File: src/rtl/mux_scan_sel_if.sv
// Bus bundle for mux_scan_sel: source side (data, selects, enables, mode,
// start) and the registered output side with its valid/ready handshake.
//   en_n       CH          per-channel enable, active-low
//   mode       1           0 = direct select, 1 = auto-scan
//   sel        SEL_W       input index used in direct mode
//   start      1           scan start pulse
//   din        CH*NIN*W    channel c, input i at [(c*NIN+i)*W +: W]
//   dout       CH*W        registered selected word, channel c at [c*W +: W]
//   dout_valid 1           dout/dout_idx hold a valid word
//   dout_ready 1           sink accepts the word
//   dout_idx   SEL_W       input index dout was taken from
//   busy       1           scan in progress
// The slave modport is the selector's view; master is the driver/sink view.
interface mux_scan_sel_if #(
  parameter int CH    = 2,
  parameter int SEL_W = 2,
  parameter int W     = 1
) ();
  localparam int NIN = 1 << SEL_W;

  logic [CH-1:0]       en_n;
  logic                mode;
  logic [SEL_W-1:0]    sel;
  logic                start;
  logic [CH*NIN*W-1:0] din;
  logic [CH*W-1:0]     dout;
  logic                dout_valid;
  logic                dout_ready;
  logic [SEL_W-1:0]    dout_idx;
  logic                busy;

  modport master (
    output en_n, mode, sel, start, din, dout_ready,
    input  dout, dout_valid, dout_idx, busy
  );

  modport slave (
    input  en_n, mode, sel, start, din, dout_ready,
    output dout, dout_valid, dout_idx, busy
  );
endinterface

File: src/rtl/mux_scan_sel.sv
// mux_scan_sel: CH independent N:1 selectors (N = 2**SEL_W, W bits each)
// with a shared registered output stage and valid/ready handshake.
// In direct mode every accepted cycle loads the word chosen by sel; in
// auto-scan mode a start pulse walks indices 0..N-1, one word per index.
// Ports:
//   clk  rising-edge clock
//   rst  synchronous active-high reset
//   bus  mux_scan_sel_if slave modport (see interface for signal list)
// All outputs come straight from registers.
module mux_scan_sel #(
  parameter int CH    = 2,
  parameter int SEL_W = 2,
  parameter int W     = 1
) (
  input  logic           clk,
  input  logic           rst,
  mux_scan_sel_if.slave  bus
);
  localparam int NIN = 1 << SEL_W;

  typedef enum logic {IDLE, SCAN} state_t;

  state_t           state_q, state_d;
  logic [SEL_W-1:0] cnt_q, cnt_d;
  logic [CH*W-1:0]  dout_q, dout_d;
  logic             valid_q, valid_d;
  logic [SEL_W-1:0] idx_q, idx_d;

  logic             avail;
  logic             load;
  logic [SEL_W-1:0] curIdx;

  always_ff @(posedge clk) begin
    if (rst) begin
      state_q <= IDLE;
      cnt_q   <= '0;
      dout_q  <= '0;
      valid_q <= 1'b0;
      idx_q   <= '0;
    end else begin
      state_q <= state_d;
      cnt_q   <= cnt_d;
      dout_q  <= dout_d;
      valid_q <= valid_d;
      idx_q   <= idx_d;
    end
  end

  always_comb begin
    state_d = state_q;
    cnt_d   = cnt_q;
    dout_d  = dout_q;
    valid_d = valid_q;
    idx_d   = idx_q;

    // In IDLE with mode=1 nothing is selectable; a start pulse there only
    // arms the scan, and the first scan word loads on the following edge.
    avail  = (state_q == SCAN) || ((state_q == IDLE) && !bus.mode);
    load   = avail && (!valid_q || bus.dout_ready);
    curIdx = (state_q == SCAN) ? cnt_q : bus.sel;

    if (load) begin
      // Disabled channels still emit a (zero) word so all channels stay
      // aligned to dout_idx.
      for (int c = 0; c < CH; c++) begin
        dout_d[c*W +: W] = bus.en_n[c] ? '0
                         : bus.din[(c*NIN + int'(curIdx))*W +: W];
      end
      idx_d   = curIdx;
      valid_d = 1'b1;
      if (state_q == SCAN) begin
        // The counter is all ones on the last index, so the increment wraps
        // it back to zero exactly when the scan completes.
        cnt_d = cnt_q + 1'b1;
        if (cnt_q == '1) begin
          state_d = IDLE;
        end
      end
    end else if (bus.dout_ready) begin
      valid_d = 1'b0;
    end

    if ((state_q == IDLE) && bus.start && bus.mode) begin
      state_d = SCAN;
      cnt_d   = '0;
    end
  end

  assign bus.dout       = dout_q;
  assign bus.dout_valid = valid_q;
  assign bus.dout_idx   = idx_q;
  assign bus.busy       = (state_q == SCAN);
endmodule
File: src/flat_wrapper.sv
// flat-port wrapper written by rule: the top's interface ports become plain ports
module mux_scan_sel_flat 
#(
  parameter int CH    = 2,
  parameter int SEL_W = 2,
  parameter int W     = 1
)
  (clk, rst, bus_en_n, bus_mode, bus_sel, bus_start, bus_din, bus_dout_ready, bus_dout, bus_dout_valid, bus_dout_idx, bus_busy);
  mux_scan_sel_if #(.CH(CH), .SEL_W(SEL_W), .W(W)) bus_i ();
  input  logic clk;
  input  logic rst;
  input wire logic [$bits(bus_i.en_n)-1:0] bus_en_n;
  input wire logic [$bits(bus_i.mode)-1:0] bus_mode;
  input wire logic [$bits(bus_i.sel)-1:0] bus_sel;
  input wire logic [$bits(bus_i.start)-1:0] bus_start;
  input wire logic [$bits(bus_i.din)-1:0] bus_din;
  input wire logic [$bits(bus_i.dout_ready)-1:0] bus_dout_ready;
  output wire logic [$bits(bus_i.dout)-1:0] bus_dout;
  output wire logic [$bits(bus_i.dout_valid)-1:0] bus_dout_valid;
  output wire logic [$bits(bus_i.dout_idx)-1:0] bus_dout_idx;
  output wire logic [$bits(bus_i.busy)-1:0] bus_busy;
  assign bus_i.en_n = bus_en_n;
  assign bus_i.mode = bus_mode;
  assign bus_i.sel = bus_sel;
  assign bus_i.start = bus_start;
  assign bus_i.din = bus_din;
  assign bus_i.dout_ready = bus_dout_ready;
  assign bus_dout = bus_i.dout;
  assign bus_dout_valid = bus_i.dout_valid;
  assign bus_dout_idx = bus_i.dout_idx;
  assign bus_busy = bus_i.busy;
  mux_scan_sel #(.CH(CH), .SEL_W(SEL_W), .W(W)) u_core (.clk(clk), .rst(rst), .bus(bus_i));
endmodule
File: config.mk
export PLATFORM = ihp-sg13g2
export DESIGN_NAME = mux_scan_sel_flat
export DESIGN_NICKNAME = d
export VERILOG_FILES = /design/src/rtl/mux_scan_sel_if.sv /design/src/rtl/mux_scan_sel.sv /design/src/flat_wrapper.sv
export SDC_FILE = /design/constraint.sdc
export NUM_CORES = 1
export LEC_CHECK = 0
export BUFFER_PORTS_ARGS = -buffer_cell sg13g2_buf_4
export CAP_MARGIN = 20
export CELL_PAD_IN_SITES_DETAIL_PLACEMENT = 0
export CELL_PAD_IN_SITES_GLOBAL_PLACEMENT = 1
export CORE_AREA = 20 20 83 86
export CTS_CLUSTER_SIZE = 7
export DETAILED_ROUTE_END_ITERATION = 8
export DIE_AREA = 0 0 103 106
export PLACE_DENSITY_LB_ADDON = 0.3
export SKIP_CTS_REPAIR_TIMING = 1
export SLEW_MARGIN = 5
export SYNTH_ARGS = -nofsm -noshare
export SYNTH_HDL_FRONTEND = slang
export SYNTH_SLANG_ARGS = --single-unit
File: constraint.sdc
create_clock -name clk -period 1.9 [get_ports clk]
set_clock_uncertainty 0.05 [all_clocks]
set_input_delay 0 -clock clk [delete_from_list [all_inputs] [get_ports clk]]
set_output_delay 0 -clock clk [all_outputs]
set_load 0.02 [all_outputs]
==> results of run 1 <==
## synth_stat cells, drive strengths merged
cell type / count
a21oi: 8
a221oi: 2
a22oi: 7
and2: 3
and3: 1
and4: 1
buf: 1
dfrbpq: 8
inv: 3
mux2: 1
nand2: 6
nand2b: 6
nand3b: 1
nor2: 5
nor2b: 3
nor3: 4
o21ai: 3
or2: 2
tiehi: 1
xor2: 1
## worst register-to-register path: cells and delay by family (launching register included)
kind	cells	stage delay, ns
compound gates	1	0.14
flops	1	0.26
simple gates	3	0.41
## layer usage
layer | up-vias | share of wire
Metal4 | 0 | 0.015
Metal3 | 4 | 0.45
Metal5 | - | 0
Metal1 | 307 | -
Metal2 | 221 | 0.53
## worst max-delay path by stage
stage          cells after the start                  to            start
3_3_place_gp                       4  u_core.bus.dout[1]  u_core.bus.busy
5_1_grt                            4  u_core.bus.dout[0]  u_core.bus.busy
6_report                           4  u_core.bus.dout[1]  u_core.bus.busy
4_1_cts                            4  u_core.bus.dout[1]  u_core.bus.busy
2_1_floorplan                      4  u_core.bus.dout[0]  u_core.bus.busy
3_5_place_dp                       4  u_core.bus.dout[1]  u_core.bus.busy
## cell type report
cell class / count / area (um2) / area share
tie cells: 8 / 58.1 / 0.0415
flip-flops and latches: 8 / 392 / 0.280
inverters: 3 / 16.3 / 0.0117
clock buffers: 3 / 27.2 / 0.0195
repair buffers: 26 / 376 / 0.268
multi-input cells: 54 / 530 / 0.379
## registers in the layout (all words and copies together) (netlist names)
| register | count |
|---|---|
| u_core.bus.dout | 2 |
| u_core.cnt_q | 2 |
| u_core.bus.dout_idx | 2 |
| u_core.bus.busy | 1 |
| u_core.bus.dout_valid | 1 |
## cells in the final DEF (no fill, tap or decap), drive strengths merged, types with 2 or more instances in the layout
cell type and instances:
a22oi 7, tiehi 8, inv 3, a21oi 8, dfrbpq 8, nand2b 6, a221oi 2, nand2 6
nor2 5, or2 2, dlygate4sd3 3, nor2b 3, buf 26, o21ai 3, nor3 4, and2 3
## stage by stage
| step | util | cells |
|---|---|---|
| floorplan | - | 74 |
| global placement | 0.350 | 96 |
| detailed placement | 0.350 | 96 |
| CTS | 0.358 | 99 |
| global route | 0.371 | 102 |
| finish | 0.371 | 102 |
## power breakdown
group	total, W	internal, W	switching, W
combinational	0.0000811	0.0000454	0.0000357
clock	0.0000704	0.0000313	0.0000389
sequential	0.000247	0.000240	0.00000686
## cells by family (layout without fill, tap and decap cells)
group | Yosys count | after routing
compound gates | 20 | 20
xor+xnor | 1 | 1
buf+inv | 4 | 32
flops | 8 | 8
mux | 1 | 1
other cells | 1 | 8
simple gates | 32 | 32
==> metrics, run 1 <==
status=complete, no violations; TNS Setup=0 ns; XOR/XNOR share of the synthesized area=0.0152; worst min-delay path class=input port to register; Yosys warnings=1; Metal4 wire length=36 um; DRC viols=0; final setup fails=0; Leakage=154 nW; CTS max path bufs=2; Clock transition at path regs=0.05 ns; Mean Syn Cell Area=14.2 um2; mapped cell area=around 950 um2; fmax=1010 MHz; Peak VDD IR=1640 uV; global-route usage over all layers=0.0330; initial antenna violation count=0; largest family of logic cells by synthesized area=simple AND/OR/NAND/NOR gates; Critical Path AT=roughly 0.96 ns; Largest stage delay, worst path=0.26 ns; Worst-Skew Late Latency=0.15 ns; post-synthesis sequential area ratio=0.411; Netlist cell types=22; tap cell count=0; Metal4 Resource Use GR=0; antenna cells=0; min Tclk post-route=0.994 ns; mux cell area share after synthesis=0.0190; CP max FO=8; vias in the first global route=587; placed instance area=1320 um2; top cell type's share of synthesized area=0.411; max cap viols=0; Pwr Density=roughly 280 nW/um2; Synth area leader=dfrbpq_1; fillers=260; gr ovfl total=0; slowest cell on the critical path=dfrbpq_1; crit path launch type=register; gr busiest metal=Metal2; Worst R2R Start=u_core.bus.busy; total power=0.000398 W; Design Area, Final=1400 um2; Relative slew margins=0.940; first-pass GRT wire length=~3800 um; Core Region=3770 um2; DIE WIDTH=103 um; routed wire length=2330 um; drt wl/cell=around 23 um; WL Metal3=1060 um; Setup WS post-layout=0.906 ns; Top Ports=23; worst path cell trace=nand2b_1, nand2_2, or2_1, a221oi_1; Via density=5.22; pins over their fanout limit=0; Worst Hold Path EP=u_core.bus.dout[0]; CP Class=register to register; Reg2Reg Depth=4; hold path startpoint=bus_en_n[0]; CTS Root Cell=buf_2; Buffers on Ports=22; Worst-Margin Slew=0.151 ns; num rows=16; share of layout cells above drive strength 1=0.265; CTS tree=built; largest net degree at the start of global routing=9; Worst setup EP type=register; GRT Metal3 Usage=0.0530; Pre-Repair DR Iteration Count=2; flop2flop setup slack=roughly 0.91 ns; Final Max Tran Viols=0; cell family with most CP delay=simple AND/OR/NAND/NOR gates; synth top area cells=dfrbpq_1 (41%), a22oi_1 (8.0%), a21oi_1 (7.6%); DIE AREA=10900 um2; htree depth=1; Final period util=0.523; HPWL Detailed=about 1900 um; clock sinks=8; Initial Util=0.253; worst slack, placed=0.930 ns; WHS Path Cells=3; Simple-Gate Fraction of Synth Area=0.306; ANT nets after route=0; final-report hold violation count=0; RSZ-0062 raised after global routing=false; worst r2r dst=u_core.bus.dout[1]; Hold WS=0.0150 ns; Syn Inst Count=between 60 and 70; nets=around 120; post-synthesis compound-gate area fraction=0.215; Num CTS Buffers=3; wire length on Metal2=1230 um; #FFs+latches synth=8; DRT iter0 DRCs=25; Vias=about 530; CP Buf/Inv Count=0; Area growth, synth to finish=46.6%; Crit path required time=1.87 ns; GP Congestion=~0.49; GR Util Metal2=0.0837; Die Ht=106 um
Power figures use the tool's default switching activity.
==> inputs of run 2 (changes only) <==
==> constraint.sdc (replaced) <==
create_clock -name clk -period 0.8 [get_ports clk]
set_clock_uncertainty 0.05 [all_clocks]
set_input_delay 0 -clock clk [delete_from_list [all_inputs] [get_ports clk]]
set_output_delay 0 -clock clk [all_outputs]
set_load 0.02 [all_outputs]
==> run 2 against run 1 <==
Net effect:
- the run now ends with setup timing unresolved
- setup slack worse by 0.98 ns
- sequential power up 140%
- final cell count up 14%
- non-clock buffer count up 13
- fmax up 14%
- first-iteration DRC count up 100%
- register-to-register slack worse by 0.98 ns
- largest cell class unchanged
- largest power group unchanged
==> metrics, run 2 (same netlist as run 1, synthesis figures left out) <==
status=finished with violations; failing checks=setup timing; Peak VDD IR=5460 uV; flop2flop setup slack=-0.07 ns; Vias=just over 600; initial antenna violation count=0; worst min-delay path class=input port to register; WHS Path Cells=3; Worst setup EP type=register; Relative slew margins=0.946; Buffers on Ports=22; CTS Root Cell=buf_2; DIE AREA=10900 um2; CP max FO=6; total power=0.000999 W; Worst R2R Start=u_core.bus.busy; final-report hold violation count=0; crit path launch type=register; htree depth=1; placed instance area=~1400 um2; most common cell after layout, fill and taps aside=buf_4; num rows=16; TNS Setup=-0.138 ns; slowest cell on the critical path=dfrbpq_2; Critical Path AT=0.84 ns; first-pass GRT wire length=approximately 3900 um; min Tclk post-route=0.872 ns; Setup WS post-layout=-0.0720 ns; HPWL Detailed=2030 um; Design Area, Final=1570 um2; Worst-Skew Late Latency=0.16 ns; ANT nets after route=0; CTS tree=built; nets=134; drt wl/cell=21.3 um; CP Class=register to register; share of layout cells above drive strength 1=0.371; Reg2Reg Depth=4; Pre-Repair DR Iteration Count=4; Core Region=3770 um2; largest net degree at the start of global routing=9; CTS max path bufs=2; Critical Path Start=u_core.bus.busy; global-route usage over all layers=0.0335; fillers=246; Num CTS Buffers=3; DIE WIDTH=103 um; vias in the first global route=633; Via density=5.36; final setup fails=2; destination of the critical timing path=u_core.bus.dout[1]; GP Congestion=0.511; fmax=1150 MHz; pins over their fanout limit=0; tap cell count=0; clock sinks=8; routed wire length=about 2500 um; Area growth, synth to finish=64.6%; Largest stage delay, worst path=0.22 ns; Final period util=1.09; DRT iter0 DRCs=between 50 and 60; Post-Place Cells=between 100 and 150; worst r2r dst=u_core.bus.dout[1]; worst path cell trace=mux2_2, and2_1, o21ai_1, a221oi_1; max cap viols=0; Die Ht=106 um; Final Max Tran Viols=0; Initial Util=0.253; Clock transition at path regs=0.05 ns; Leakage=147 nW; antenna cells=0; Top Ports=23; RSZ-0062 raised after global routing=true; Crit path required time=0.77 ns; DRC viols=0; Pwr Density=636 nW/um2; gr ovfl total=0; final non-filler cell total=116; commonest cells after routing, fill and taps aside=buf_4 (22), buf_1 (10), a21oi_1 (8), tiehi (8), a22oi_1 (7); Hold WS=0.0257 ns; Worst-Margin Slew=0.136 ns
==> run 2: changes by cell type in the layout (fill, tap and decap cells not counted), sizes merged <==
cell,before,now
buf,26,39
dlygate4sd3,3,4
==> run 2: area by class of cell <==
class                   count  area [um2]  share of cell area
inverters                   3        18.1              0.0115
tie cells                   8        58.1              0.0370
multi-input cells          54         561               0.357
flip-flops and latches      8         399               0.254
repair buffers             39         501               0.319
clock buffers               4        34.5              0.0219
==> run 2: how the worst min path moves through the flow <==
stage                     startpoint               endpoint  slack, ns
after floorplan                  rst  u_core.bus.dout_valid      0.003
after global placement           rst        u_core.cnt_q[1]       0.12
after detailed placement         rst        u_core.cnt_q[1]       0.12
after CTS                        rst        u_core.cnt_q[1]      -0.05
after global routing        bus_mode        u_core.bus.busy       0.01
final                       bus_mode        u_core.bus.busy       0.03
==> run 2: power breakdown <==
part           total (W)  internal [W]  switching [W]
Combinational   0.000231      0.000130       0.000100
Clock           0.000182     0.0000883      0.0000940
Sequential      0.000586      0.000573      0.0000130
Total           0.000999      0.000791       0.000207
==> run 2: through the flow <==
step,setup slack (ns),utilization
global placement,-0.0537,0.372
detailed placement,-0.0584,0.372
floorplan,-0.0499,-
CTS,-0.0804,0.381
finish,-0.0720,0.416
global route,-0.139,0.416
==> run 2: layer usage <==
layer	track usage	routed length [um]	vias to the layer above
Metal5	0	0	-
Metal2	0.0828	1260	278
Metal3	0.0553	1190	10
Metal4	0	30	0
Metal1	-	-	334
==> run 2: worst max-delay path, delay by kind of cell, from the launching register on <==
family          cells  cell delay, ns
compound gates      2            0.19
simple gates        1            0.10
flops               1            0.22
mux                 1            0.18
==> inputs of run 3 (changes only) <==
==> constraint.sdc (replaced) <==
create_clock -name clk -period 0.9 [get_ports clk]
set_clock_uncertainty 0.05 [all_clocks]
set_input_delay 0 -clock clk [delete_from_list [all_inputs] [get_ports clk]]
set_output_delay 0 -clock clk [all_outputs]
set_load 0.02 [all_outputs]
==> run 3 against run 2 <==
Net effect:
- the flow now finishes without violations
- first-iteration DRC count fell by 12%
- utilization fell by 2.8 points
- combinational power is 20% lower
- count of clock-buffer cells in the layout did not move
- critical path depth stayed put
- design area decreased by 6.8%
==> metrics, run 3 (same netlist as run 1, synthesis figures left out) <==
ANT nets after route=0; commonest cells after routing, fill and taps aside=buf_4 (22), buf_1 (10), a21oi_1 (8), tiehi (8); drt wl/cell=21.3 um; status=complete, no violations; Critical Path AT=0.86 ns; initial antenna violation count=0; share of layout cells above drive strength 1=0.291; Via density=5.31; routed wire length=2340 um; worst min-delay path class=input port to register; Clock transition at path regs=~0.060 ns; CTS max path bufs=2; largest net degree at the start of global routing=9; placed instance area=1370 um2; Buffers on Ports=22; gr ovfl total=0; Setup WS post-layout=0.0143 ns; worst slack, placed=0.0143 ns; CP max FO=8; CTS tree=built; DIE WIDTH=103 um; first-pass GRT wire length=3670 um; Critical Path Start=u_core.bus.busy; Design Area, Final=1460 um2; slowest cell on the critical path=dfrbpq_2; Pre-Repair DR Iteration Count=4; min Tclk post-route=0.886 ns; Largest stage delay, worst path=0.23 ns; Hold WS=around 0.0027 ns; Worst R2R Start=u_core.bus.busy; vias in the first global route=617; final-report hold violation count=0; DIE AREA=10900 um2; Vias=584; Pwr Density=596 nW/um2; Peak VDD IR=2680 uV; Worst-Skew Late Latency=0.16 ns; Die Ht=about 110 um; CP Buf/Inv Count=0; Top Ports=23; pins over their fanout limit=0; Leakage=roughly 150 nW; cell family with most CP delay=flip-flops; Area growth, synth to finish=53.4%; tap cell count=0; worst path cell trace=mux2_2, nor2_2, a22oi_1, a221oi_1; fmax=roughly 1100 MHz; max cap viols=0; DRT iter0 DRCs=45; CP Class=register to register; Num CTS Buffers=3; total power=0.000872 W; htree depth=1; Worst-Margin Slew=0.141 ns; flop2flop setup slack=between 0.01 and 0.015 ns; DRC viols=0; Worst Hold Path EP=u_core.bus.dout[0]; worst r2r dst=u_core.bus.dout[0]; Crit path required time=approximately 0.87 ns; num rows=16; crit path launch type=register; Reg2Reg Depth=4; WHS Path Cells=3; hold path startpoint=bus_en_n[0]; CTS Root Cell=buf_2; fillers=~260; Final Max Tran Viols=0; Relative slew margins=0.944; most common cell after layout, fill and taps aside=buf_4; RSZ-0062 raised after global routing=true; Initial Util=0.253; Core Region=3770 um2; GP Congestion=0.510; Final period util=0.984; Worst setup EP type=register; global-route usage over all layers=0.0323; HPWL Detailed=between 1500 and 2000 um; final setup fails=0; antenna cells=0; nets=between 100 and 150; clock sinks=8
[run 3: cell types whose count changed in the layout (fill, tap and decap cells not counted), sizes merged]
cell         change
buf              -4
dlygate4sd3      -2
[run 3: worst reg2reg max path: cells and delay by family, from the launching register on]
family	cells	stage delay, ns
compound gates	2	0.19
flops	1	0.23
mux	1	0.22
simple gates	1	0.06
[run 3: area by class of cell]
| type | count | area [um2] | share of cell area |
|---|---|---|---|
| flip-flops and latches | 8 | 394 | 0.269 |
| inverters | 3 | 16.3 | 0.0112 |
| multi-input cells | 54 | 544 | 0.372 |
| clock buffers | 4 | 34.5 | 0.0235 |
| tie cells | 8 | 58.1 | 0.0397 |
| repair buffers | 33 | 417 | 0.285 |
[run 3: report_power, final]
group          internal (W)  switching, W  total (W)
registers          0.000506     0.0000123   0.000519
logic              0.000103     0.0000822   0.000185
clock network     0.0000786     0.0000901   0.000169
[run 3: stage by stage]
| stage | util | TNS, ns | instances |
|---|---|---|---|
| finish | 0.388 | 0 | 110 |
| CTS | 0.372 | -0.0150 | 106 |
| global route | 0.388 | -0.113 | 110 |
| detailed placement | 0.363 | 0 | 102 |
| floorplan | - | 0 | 74 |
| global placement | 0.363 | 0 | 102 |
[run 3: worst max-delay path by stage]
stage / slack, ns / endpoint / depth (start not counted)
after floorplan: 0.04 / u_core.bus.dout[0] / 4
after global placement: 0.01 / u_core.bus.dout[1] / 4
after detailed placement: 0.01 / u_core.bus.dout[0] / 4
after CTS: -0.008 / u_core.bus.dout[0] / 4
after global routing: -0.04 / u_core.bus.dout[1] / 4
final: 0.01 / u_core.bus.dout[0] / 4
[run 3: metal layers]
layer   wire [um]  global-route usage  share of wire
Metal2       1240              0.0809           0.53
Metal3       1080              0.0523           0.46
Metal4         26                   0          0.011
Metal5          0                   0              0
